### src/rtl/serial_subtractor.sv
// Bit-serial subtractor: computes a - b - bin one bit per cycle, LSB first,
// behind a start/done valid-ready handshake. Result and borrow-out hold after
// the consumer takes them until the next operation is accepted.
// Optional feature: define SERIAL_SUB_OVF_EN to add the signed-overflow output ovf.
module serial_subtractor #(
    parameter int unsigned WIDTH = 8
) (
    input  logic             clk,
    input  logic             rst,
    input  logic             start_valid,
    output logic             start_ready,
    input  logic [WIDTH-1:0] a,
    input  logic [WIDTH-1:0] b,
    input  logic             bin,
    output logic [WIDTH-1:0] diff,
    output logic             bout,
    output logic             done_valid,
    input  logic             done_ready,
    output logic             busy
`ifdef SERIAL_SUB_OVF_EN
    ,
    output logic             ovf
`endif
);

    localparam int unsigned CntW = $clog2(WIDTH + 1);

    typedef enum logic [1:0] {StIdle, StRun, StDone} state_e;

    state_e            state_q, state_d;
    logic [WIDTH-1:0]  a_q, a_d;
    logic [WIDTH-1:0]  b_q, b_d;
    logic [WIDTH-1:0]  diff_q, diff_d;
    logic [CntW-1:0]   cnt_q, cnt_d;
    logic              br_q, br_d;
    logic              bout_q, bout_d;
`ifdef SERIAL_SUB_OVF_EN
    logic              a_msb_q, a_msb_d;
    logic              b_msb_q, b_msb_d;
    logic              ovf_q, ovf_d;
`endif

    logic a_bit, b_bit, d_bit, br_next;

    // Full-subtractor cell on the current LSB of the operand shift registers.
    always_comb begin
        a_bit   = a_q[0];
        b_bit   = b_q[0];
        d_bit   = a_bit ^ b_bit ^ br_q;
        br_next = (~a_bit & b_bit) | (~(a_bit ^ b_bit) & br_q);
    end

    // Next-state logic: accept in idle, shift one bit per run cycle, wait for consumer in done.
    always_comb begin
        state_d = state_q;
        a_d     = a_q;
        b_d     = b_q;
        diff_d  = diff_q;
        cnt_d   = cnt_q;
        br_d    = br_q;
        bout_d  = bout_q;
`ifdef SERIAL_SUB_OVF_EN
        a_msb_d = a_msb_q;
        b_msb_d = b_msb_q;
        ovf_d   = ovf_q;
`endif
        unique case (state_q)
            StIdle: begin
                if (start_valid) begin
                    a_d     = a;
                    b_d     = b;
                    br_d    = bin;
                    cnt_d   = '0;
                    state_d = StRun;
`ifdef SERIAL_SUB_OVF_EN
                    a_msb_d = a[WIDTH-1];
                    b_msb_d = b[WIDTH-1];
`endif
                end
            end
            StRun: begin
                a_d               = a_q >> 1;
                b_d               = b_q >> 1;
                br_d              = br_next;
                // Result enters at the MSB so bit i lands in diff[i] after WIDTH shifts.
                diff_d            = diff_q >> 1;
                diff_d[WIDTH-1]   = d_bit;
                cnt_d             = cnt_q + 1'b1;
                if (cnt_q == CntW'(WIDTH - 1)) begin
                    state_d = StDone;
                    bout_d  = br_next;
`ifdef SERIAL_SUB_OVF_EN
                    // d_bit is the result MSB on the final cycle.
                    ovf_d   = (a_msb_q ^ b_msb_q) & (a_msb_q ^ d_bit);
`endif
                end
            end
            StDone: begin
                if (done_ready) begin
                    state_d = StIdle;
                end
            end
            default: state_d = StIdle;
        endcase
    end

    // State and datapath registers with asynchronous clear.
    always_ff @(posedge clk or posedge rst) begin
        if (rst) begin
            state_q <= StIdle;
            a_q     <= '0;
            b_q     <= '0;
            diff_q  <= '0;
            cnt_q   <= '0;
            br_q    <= 1'b0;
            bout_q  <= 1'b0;
`ifdef SERIAL_SUB_OVF_EN
            a_msb_q <= 1'b0;
            b_msb_q <= 1'b0;
            ovf_q   <= 1'b0;
`endif
        end else begin
            state_q <= state_d;
            a_q     <= a_d;
            b_q     <= b_d;
            diff_q  <= diff_d;
            cnt_q   <= cnt_d;
            br_q    <= br_d;
            bout_q  <= bout_d;
`ifdef SERIAL_SUB_OVF_EN
            a_msb_q <= a_msb_d;
            b_msb_q <= b_msb_d;
            ovf_q   <= ovf_d;
`endif
        end
    end

    // Handshake and status outputs decoded directly from state.
    always_comb begin
        start_ready = (state_q == StIdle);
        done_valid  = (state_q == StDone);
        busy        = (state_q == StRun);
        diff        = diff_q;
        bout        = bout_q;
`ifdef SERIAL_SUB_OVF_EN
        ovf         = ovf_q;
`endif
    end

endmodule

### config.mk
export PLATFORM = asap7
export DESIGN_NAME = serial_subtractor
export DESIGN_NICKNAME = d
export VERILOG_FILES = /design/src/rtl/serial_subtractor.sv
export SDC_FILE = /design/constraint.sdc
export NUM_CORES = 1
export LEC_CHECK = 0
export BUFFER_PORTS_ARGS = -buffer_cell BUFx2_ASAP7_75t_R
export CAP_MARGIN = 5
export CORE_MARGIN = 2
export CORE_UTILIZATION = 30
export CORNER = TC
export DETAILED_ROUTE_END_ITERATION = 16
export SLEW_MARGIN = 10
export SYNTH_ARGS = -nofsm -noshare
export SYNTH_HDL_FRONTEND = slang
export SYNTH_SLANG_ARGS = --single-unit
export TNS_END_PERCENT = 5
### constraint.sdc
# times in ps, capacitances in fF
create_clock -name clk -period 550 [get_ports clk]
set_input_delay 55 -clock clk [delete_from_list [all_inputs] [get_ports clk]]
set_output_delay 55 -clock clk [all_outputs]
set_load 1 [all_outputs]
## After elaboration in Yosys (flattened, before gate mapping)

Cells that the tools add are included.

- Mux-type cells: 12
- $add $sub $neg: 1
- Eq/ne operators: 6
- Reduce and logical (&&, ||, !) cells: 5
- Bitwise gates (word level): 7

Operators by type and width:

| operator | number |
|---|---|
| one-hot mux 8 bit (2 select lines) | 2 |
| two-way mux 8 bit | 2 |
| one-hot mux 4 bit (2 select lines) | 1 |
| two-way mux 2 bit | 3 |
| one-hot mux 2 bit (3 select lines) | 1 |
| adder 4 x 1 -> 4 bit, second input constant | 1 |
| equality test 4 x 3 -> 1 bit, second input constant | 1 |
| two-way mux 4 bit | 1 |
| != test 2 x 1 -> 1 bit, second input constant | 2 |
| AND reduction 2 bit | 2 |
| AND reduction 3 bit | 1 |
| AND 1 bit | 2 |
| equality test 2 x 1 -> 1 bit, second input constant | 1 |
| equality test 2 bit, second input constant | 1 |
| logical NOT 2 bit | 1 |
| != test 2 bit, second input constant | 1 |
| inverter 1 bit | 2 |
| one-hot mux 1 bit (2 select lines) | 1 |
| nonzero test 2 bit | 1 |
| XOR 1 bit | 2 |
| two-way mux 1 bit | 1 |
| OR 1 bit | 1 |

- Register bits after elaboration: 32
- Word-level logic and storage cells: 38
- Bits of input ports: 21
- Output and inout bits: 12

## Logic depth before layout (Yosys ltp)

Gate-level depths: netlist of the first run.

- Word-level depth: 5
- Mapped depth: 6

## Least setup slack after synthesis of the first run

Ideal clock, no wire load.

- Kind: flip-flop to output port
- From: register state_q[0]
- To: output start_ready
- Data arrival time: 161.7 ps
- Stages on the path, launching flop included: 4
- Data required time: 495.0 ps
- Path slack: 333.3 ps
- Cells stage by stage: DFFASRHQNx1 > BUFx2 > BUFx2 > AND2x2

- Cells in the longest elaborated chain, start to end: 1

RTL lines:

| item | line | text |
|---|---|---|
| from (decl) | 30 | `state_e state_q, state_d;` |
| from (signal assigned) | 110 | `state_q <= StIdle;` |
| from (signal assigned) | 123 | `state_q <= state_d;` |
| logical NOT 2 bit | 140 | `start_ready = (state_q == StIdle);` |
| to (decl) | 11 | `output logic start_ready,` |

No other way between the ends.

## Final worst setup path of the first run

- From: register state_q[0]
- To: output busy

- Cells in the longest elaborated chain, start to end: 1

RTL lines:

| item | line | text |
|---|---|---|
| equality test 2 x 1 -> 1 bit | 142 | `busy = (state_q == StRun);` |
| to (decl) | 19 | `output logic busy` |

No other way between the ends.

==> results_dict.tcl, run 1 <==
set metrics [dict create \
    initial_core_util 0.310 \
    htree_levels 2 \
    maxCapViolations 0 \
    grt_pass1_wl_um 745 \
    worstHoldEndpoint "state_q[1]" \
    whs_ps 22.5 \
    clock.fmax_mhz 2960 \
    holdPathStages 3 \
    crit_fanout 31 \
    comb_power_share 0.512 \
    drc 0 \
    r2r_slack_ps 258 \
    ctsHoldBuffers 0 \
    cts_tree "done" \
    reg2reg_from "state_q[0]" \
    grt_pass1_vias 1560 \
    skew_ps 5.55 \
    status "finished, final reports clean" \
    critPathLaunchType "flip-flop" \
    syn_area_per_cell_um2 0.145 \
    power.density_nw_per_um2 12700 \
    clock_path_buffers 2 \
    syn_area_um2 24.9 \
    totalWireLength_um 461 \
    postCtsSetupRepairBufs 0 \
    final_common_cell "BUFx2" \
    cp_slowest_stage_delay_ps 60 \
    layout_common_cells "38 x BUFx2, 32 x INVx1, 32 x DFFASRHQNx1, 32 x TIEHIx1, 24 x OR3x1" \
    peakVddDrop_mv 2.47 \
    via_count 1677 \
    internal-power_uw 238 \
    cts_resized 0 \
    reg2reg_to "cnt_q[1]" \
    gp_congestion 0.542 \
    rsz0062_at_grt "false" \
    period_needed_ps 338 \
    fin_setup_tns_ps 0 \
    yosysUniqueCellTypes 25 \
    place_hpwl_um 333 \
    period_share 0.615 \
    nets 255 \
    numPortBuffers 32 \
    yosysWarnings 1 \
    antenna_cells 0 \
    dr.pass1.iters 3 \
    fp-row-count 33 \
    seq_power_share 0.375 \
    die_x_um 13.1 \
    io_pins 33 \
    viasPerCell 5.59 \
    sw_frac_of_total 0.374 \
    setup_violations 0 \
    fp.coreArea_um2 80.4 \
    die_y_um 13.1 \
    cpMaxStageDelayCell "DFFASRHQNx1" \
    slew_headroom 0.443 \
    synthTopCellsByArea "DFFASRHQNx1 49%, OR3x1 8.4%, AOI21x1 7.5%" \
    criticalPathCategory "reg2out" \
    clock_sinks 32 \
    drtIter0Drc 33 \
    tightest_slew_ps 178 \
    grt-ovfl-total 0 \
    path_clk_slew_ps 33 \
    syn_inst 172 \
    yosysTopAreaCell "DFFASRHQNx1" \
    hold_start "done_ready" \
    fillCellCount 447 \
    cts-root-buf "BUFx2" \
    finalMaxSlewViolations 0 \
    netlist.area_leader.share 0.487 \
    clock_power_share 0.114 \
    grt_use_total 0.0341 \
    grt_max_degree 33 \
    static-leakage-power_uw 0.0181 \
    clkLatencyLatePin_ps 52 \
    drive_above_1_share 0.333 \
    hold_viol 0 \
    die_area_um2 172 \
    yosysSeqAreaShare 0.487 \
    power.switching_uw 142 \
    cts_buffers 5 \
    route.antenna.remaining_nets 0 \
    required_ps 495 \
    cp.arrival_ps 283 \
    crit_chain "BUFx3 > INVx2 > NAND2x2 > INVx4 > BUFx2" \
    area_growth_pct 20.6 \
    hold_path_class "in2reg" \
    critPathCaptureType "output pin" \
    wire_per_inst_um 1.54 \
    reg2reg_depth 5 \
    synth-seq-cells 32 \
]
==> flip-flops by register name (all words and copies together), names as in the netlist <==
signal	flops
a_q	8
b_q	8
bout	1
br_q	1
cnt_q	4
diff	8
state_q	2
==> layout make-up <==
class                           count  area (um^2)  area share
Sequential cell                    32         12.1       0.404
Multi-Input combinational cell     93         9.64       0.321
Timing Repair Buffer               34         2.51      0.0836
Tap cell                           66         1.92      0.0641
Inverter                           35         1.69      0.0564
Tie cell                           32         1.40      0.0466
Clock buffer                        7        0.642      0.0214
Clock inverter                      1       0.0729     0.00243
==> Yosys cell counts <==
library cell  count
BUFx3             1
INVx1            32
AND3x1            2
DFFASRHQNx1      32
INVx8             1
OR4x1             2
OR3x1            24
NAND2x2           1
BUFx2             5
TIEHIx1           1
OA21x2           15
OAI21x1           4
OA211x2          15
INVx4             1
AO221x1           1
NAND2x1           1
BUFx4f            1
BUFx6f            2
AO21x1            5
NOR2x1            4
AND2x2            2
BUFx12f           2
AOI21x1          16
INVx2             1
FAx1              1
==> how the worst max path moves through the flow <==
stage / slack (ps) / to / cells past startpoint / start
floorplan: 333 / start_ready / 3 / state_q[0]
global placement: 260 / cnt_q[3] / 4 / state_q[0]
detailed placement: 258 / cnt_q[3] / 4 / state_q[0]
CTS: 214 / busy / 5 / state_q[0]
global route: 197 / busy / 5 / state_q[0]
finish: 212 / busy / 5 / state_q[0]
==> metrics by stage <==
| step | utilization | setup slack (ps) | area, um^2 | total power [uW] | instances |
|---|---|---|---|---|---|
| after CTS | 0.373 | 214 | 30.0 | 383 | 300 |
| after global routing | 0.373 | 197 | 30.0 | 396 | 300 |
| after floorplan | - | 333 | 26.2 | 326 | 203 |
| after detailed placement | 0.365 | 258 | 29.3 | 342 | 292 |
| after global placement | 0.365 | 260 | 29.3 | 340 | 292 |
| final | 0.373 | 212 | 30.0 | 380 | 300 |
==> power groups by stage <==
stage / Clock [uW] / Combinational (uW) / Sequential (uW)
2_1_floorplan: 0 / 188 / 138
3_3_place_gp: 0 / 195 / 145
3_5_place_dp: 0 / 197 / 145
4_1_cts: 43.9 / 197 / 142
5_1_grt: 45.5 / 207 / 144
6_report: 43.1 / 194 / 142
==> routing by layer <==
layer | part of all wire | wire, um | up-vias | global-route usage
M1 | - | - | 659 | -
M2 | 0.41 | 187 | 922 | 0.0763
M3 | 0.41 | 191 | 78 | 0.0573
M4 | 0.12 | 57 | 18 | 0.0207
M5 | 0.052 | 24 | 0 | 0.0155
M6 | 0 | 0 | 0 | 0
M7 | 0 | 0 | - | 0
==> cell families after synthesis <==
| logic type | share of synthesized area |
|---|---|
| AO/OA/AOI/OAI | 0.249 |
| AND/OR/NAND/NOR | 0.130 |
| buffers and inverters | 0.124 |
| other | 0.00176 |
| adder cells (fa/ha/maj) | 0.00820 |
| flip-flops | 0.487 |
==> worst max-delay path: cells and delay by family (launching register included) <==
kind                   cells  cell delay [ps]
buffers and inverters      4              133
DFF                        1               60
and+or+nand+nor            1               29
Note: power is estimated with default switching activity, not from simulation.
==> run 2: changes to the inputs <==
- ABC_AREA: unset -> 1
- clock period: 550 -> 330 ps (I/O delays scaled with it)
==> run 2 against run 1 <==
  * Hold slack worse by 21 ps
  * Total power is 60% higher
  * Synthesized cell count increased by 4.7%
  * Highest routed layer unchanged
  * Routed wire length is 2.8% higher
  * Clock skew fell by 1.2 ps
  * First-iteration DRC count up 27%
==> results_dict.tcl, run 2 <==
set metrics [dict create \
    wire_per_inst_um 1.50 \
    yosysMostFrequentCell "NAND2x1" \
    grt_use_m2 0.0737 \
    yosysSeqAreaShare 0.478 \
    path_clk_slew_ps 33 \
    hold_path_class "in2async" \
    die_x_um 13.2 \
    drc 0 \
    busiest_layer "M2" \
    ys_dominant_reg_cell "DFFASRHQNx1" \
    hold_viol 0 \
    peakVddDrop_mv 3.40 \
    syn_area_um2 25.4 \
    cp.arrival_ps 264 \
    fp-row-count 33 \
    comb_power_share 0.503 \
    drtIter0Drc 42 \
    setup_violations 0 \
    post-place-ws_ps 70.4 \
    grt_util_m4 0.0163 \
    grt_pass1_vias 1661 \
    die_y_um 13.2 \
    syn_inst 180 \
    power.density_nw_per_um2 19200 \
    cpMaxStageDelayCell "DFFASRHQNx1" \
    route.antenna.remaining_nets 0 \
    drive_above_1_share 0.279 \
    io_pins 33 \
    die_area_um2 174 \
    synth-seq-cells 32 \
    numPortBuffers 32 \
    period_share 0.901 \
    cts_buffers 5 \
    yosysTopAreaCell "DFFASRHQNx1" \
    postCtsSetupRepairBufs 0 \
    seq_power_share 0.371 \
    setup_ws_ps 32.8 \
    synthTopCellsByArea "DFFASRHQNx1 48%, NAND2x1 12%, AO21x1 7.9%" \
    layout_common_cells "40 x BUFx2, 36 x NAND2x1, 32 x DFFASRHQNx1, 32 x TIEHIx1, 23 x AO21x1" \
    grt_pass1_wl_um 802 \
    grt-ovfl-total 0 \
    synthTopCellsByCount "36 x NAND2x1, 32 x DFFASRHQNx1, 23 x AO21x1, 18 x INVx1" \
    path_buf_inv 2 \
    ctsHoldBuffers 3 \
    required_ps 297 \
    dp.cells 306 \
    layout.cells.non_filler 317 \
    status "finished, final reports clean" \
    clock_path_buffers 2 \
    clock_sinks 32 \
    period_needed_ps 297 \
    grt_use_total 0.0349 \
    static-leakage-power_uw 0.0200 \
    tightest_slew_ps 134 \
    cts-root-buf "BUFx2" \
    clock.fmax_mhz 3370 \
    rsz0062_at_grt "false" \
    skew_ps 4.32 \
    nets 272 \
    crit_fanout 21 \
    power.switching_uw 249 \
    final_common_cell "BUFx2" \
    via_count 1633 \
    critPathLaunchType "flip-flop" \
    cts_tree "done" \
    power_uw 608 \
    slew_headroom 0.581 \
    place_hpwl_um 358 \
    fillCellCount 439 \
    clkLatencyLatePin_ps 52 \
    syn_area_per_cell_um2 0.141 \
    internal-power_uw 359 \
    antenna_cells 0 \
    fp.coreArea_um2 81.3 \
    viasPerCell 5.15 \
    crit_family "buffers and inverters" \
    clock_power_share 0.126 \
    crit_chain "NOR2x2 > BUFx3 > BUFx2" \
    m3_usage 0.0661 \
    yosysUniqueCellTypes 21 \
    finalMaxSlewViolations 0 \
    netlist.area_leader.share 0.478 \
    cts_resized 0 \
    ys_async_sr_fraction 1.00 \
    cp_slowest_stage_delay_ps 81 \
    critPathCaptureType "output pin" \
    initial_core_util 0.312 \
    grt_max_degree 22 \
    dr.pass1.iters 3 \
    maxCapViolations 0 \
    htree_levels 2 \
    area_growth_pct 24.6 \
    gp_congestion 0.515 \
    yosysWarnings 1 \
    fin_setup_tns_ps 0 \
    totalWireLength_um 474 \
    criticalPathCategory "reg2out" \
    sw_frac_of_total 0.410 \
]
-- run 2: logic make-up (layout without fill, tap and decap cells) --
logic type | count (synthesis) | count (layout) | share of synthesized area
xor+xnor | 1 | 1 | 0.00631
flops | 32 | 32 | 0.478
other cells | 1 | 32 | 0.00172
simple gates | 69 | 69 | 0.240
fa+ha+maj | 1 | 1 | 0.00804
buf+inv | 28 | 68 | 0.0695
compound gates | 48 | 48 | 0.197
-- run 2: per-layer routing --
layer | wire [um] | vias up
M7 | 0 | -
M5 | 26 | 0
M2 | 199 | 887
M1 | - | 669
M6 | 0 | 0
M3 | 220 | 52
M4 | 28 | 25
-- run 2: worst paths after layout --
check	cells past startpoint	to	slack [ps]	from
setup / recovery	3	busy	33	state_q[0]
hold / removal	2	diff[7]	1	rst
setup reg to reg	4	b_q[7]	67	state_q[1]
hold reg to reg	1	cnt_q[3]	59	cnt_q[3]
max in group asynchronous	3	b_q[4]	238	rst
min in group clk	4	a_q[7]	12	a[7]
-- run 2: through the flow --
| stage | area (um^2) | util | hold slack [ps] |
|---|---|---|---|
| 2_1_floorplan | 26.8 | - | 35.7 |
| 3_3_place_gp | 30.6 | 0.377 | 54.6 |
| 3_5_place_dp | 30.6 | 0.377 | 55.0 |
| 4_1_cts | 31.6 | 0.389 | 0.970 |
| 5_1_grt | 31.6 | 0.389 | 1.90 |
| 6_report | 31.6 | 0.389 | 1.01 |
-- run 2: worst register-to-register path, delay by kind of cell, from the launching register on --
family / cells / stage delay (ps)
compound gates: 2 / 75
flops: 1 / 66
buf+inv: 2 / 102
-- run 2: area by class of cell --
cell class | instances | area (um^2) | area share
sequential | 32 | 12.1 | 0.383
inverter | 20 | 0.948 | 0.0300
tap | 66 | 1.92 | 0.0608
clock buffer | 7 | 0.714 | 0.0226
timing repair buffer | 40 | 2.99 | 0.0945
multi-input combinational | 119 | 11.5 | 0.362
tie | 32 | 1.40 | 0.0442
clock inverter | 1 | 0.0729 | 0.00230
-- run 2: power groups by stage --
| stage | combinational [uW] | sequential [uW] | clock [uW] |
|---|---|---|---|
| after floorplan | 269 | 227 | 0 |
| after global placement | 307 | 230 | 0 |
| after detailed placement | 309 | 230 | 0 |
| after CTS | 310 | 226 | 78.1 |
| after global routing | 327 | 229 | 81.1 |
| final | 305 | 226 | 76.8 |
==> run 3: changes to the inputs <==
- BUFFER_PORTS_ARGS: -buffer_cell BUFx2_ASAP7_75t_R -> unset
- DONT_BUFFER_PORTS: unset -> 1
==> run 3 against run 2 <==
  * Final cell count fell by 3.5%
  * Sequential share of layout area rose by 1.0 points
  * Register-to-register slack got worse by 42 ps
  * Largest cell class unchanged
==> results_dict.tcl, run 3 (synthesis results as in run 2) <==
set metrics [dict create \
    r2r_slack_ps 25 \
    setup_violations 0 \
    gp_congestion 0.513 \
    fp-row-count 33 \
    cts-root-buf "BUFx2" \
    grt-ovfl-total 0 \
    viasPerCell 5.38 \
    required_ps 370 \
    static-leakage-power_uw 0.0192 \
    peakVddDrop_mv 3.37 \
    drtIter0Drc 43 \
    reg2reg_depth 5 \
    grt_pass1_vias 1601 \
    fp.coreArea_um2 81.3 \
    critPathLaunchType "flip-flop" \
    multi_input_area_um2 11.5 \
    route.antenna.remaining_nets 0 \
    hold_path_class "in2async" \
    cp_slowest_stage_delay_ps 80 \
    ff_latch_area_um2 12.1 \
    initial_core_util 0.312 \
    numPortBuffers 0 \
    cp.arrival_ps 345 \
    totalWireLength_um 493 \
    utilization 0.379 \
    cts_buffers 5 \
    crit_fanout 19 \
    crit_family "buffers and inverters" \
    wire_per_inst_um 1.61 \
    place_hpwl_um 366 \
    die_x_um 13.2 \
    clock_path_buffers 2 \
    htree_levels 2 \
    die_area_um2 174 \
    clock_sinks 32 \
    drc 0 \
    hold_viol 0 \
    die_y_um 13.2 \
    reg2reg_to "a_q[7]" \
    drive_above_1_share 0.246 \
    grt_use_total 0.0361 \
    cts_tree "done" \
    final_common_cell "NAND2x1" \
    criticalPathCategory "reg2reg" \
    skew_ps 4.08 \
    tightest_slew_ps 131 \
    reg2reg_from "state_q[0]" \
    nets 261 \
    rsz0062_at_grt "false" \
    layout_common_cells "36 x NAND2x1, 32 x DFFASRHQNx1, 32 x TIEHIx1, 30 x BUFx2, 23 x AO21x1" \
    status "finished, final reports clean" \
    grt_max_degree 33 \
    power_uw 589 \
    area_growth_pct 21.4 \
    ctsHoldBuffers 25 \
    dr.pass1.iters 2 \
    period_share 0.925 \
    io_pins 33 \
    clock.fmax_mhz 3280 \
    path_clk_slew_ps 33 \
    crit_chain "INVx3 > OAI21x1 > INVx4 > OAI22x1 > BUFx2" \
    slew_headroom 0.590 \
    maxCapViolations 0 \
    finalMaxSlewViolations 0 \
    dp.cells 273 \
    setup_ws_ps 24.8 \
    cts_resized 0 \
    fin_setup_tns_ps 0 \
    postCtsSetupRepairBufs 0 \
    power.density_nw_per_um2 19100 \
    cpMaxStageDelayCell "DFFASRHQNx1" \
    layout.cells.non_filler 306 \
    antenna_cells 0 \
    fillCellCount 443 \
    period_needed_ps 305 \
    clkLatencyLatePin_ps 52 \
    via_count 1647 \
    grt_pass1_wl_um 817 \
    path_buf_inv 3 \
    post-place-ws_ps 42.6 \
    critPathCaptureType "flip-flop" \
]
-- run 3: changes by cell type in the layout (fill, tap and decap cells not counted), sizes merged --
cell	change
BUF	-12
INV	+1
-- run 3: area by class of cell --
| class | count | area share |
|---|---|---|
| tie | 32 | 0.0454 |
| inverter | 20 | 0.0307 |
| clock inverter | 2 | 0.00520 |
| clock buffer | 6 | 0.0184 |
| tap | 66 | 0.0624 |
| multi-input combinational | 119 | 0.372 |
| sequential | 32 | 0.394 |
| timing repair buffer | 29 | 0.0724 |
-- run 3: worst min-delay path: cells and delay by family --
kind,cells,cell delay (ps)
buffers and inverters,3,68
-- run 3: power breakdown --
part / internal, uW / switching, uW / leakage, uW
clock: 30.8 / 42.6 / 0.000827
sequential: 187 / 38.4 / 0.00559
combinational: 122 / 168 / 0.0128
-- run 3: how the worst max path moves through the flow --
stage | start | slack (ps) | cells after the start | to
after floorplan | state_q[0] | 105 | 5 | cnt_q[0]
after global placement | state_q[0] | 43 | 4 | a_q[7]
after CTS | state_q[0] | 22 | 5 | a_q[7]
after detailed placement | state_q[0] | 43 | 4 | b_q[7]
final | state_q[0] | 25 | 5 | a_q[7]
after global routing | state_q[0] | 8 | 5 | a_q[7]
-- run 3: stage by stage --
stage	area (um^2)	hold WS, ps
final	30.8	9.88
after global routing	30.8	9.49
after CTS	30.8	9.52
after detailed placement	28.3	36.8
after global placement	28.3	37.0
after floorplan	26.8	35.7
-- run 3: metal layers --
layer	track usage	vias to the layer above	wire length [um]
M1	-	647	-
M2	0.0721	899	183
M3	0.0709	77	240
M4	0.0201	24	47
M5	0.0135	0	21
M6	0	0	0
M7	0	-	0
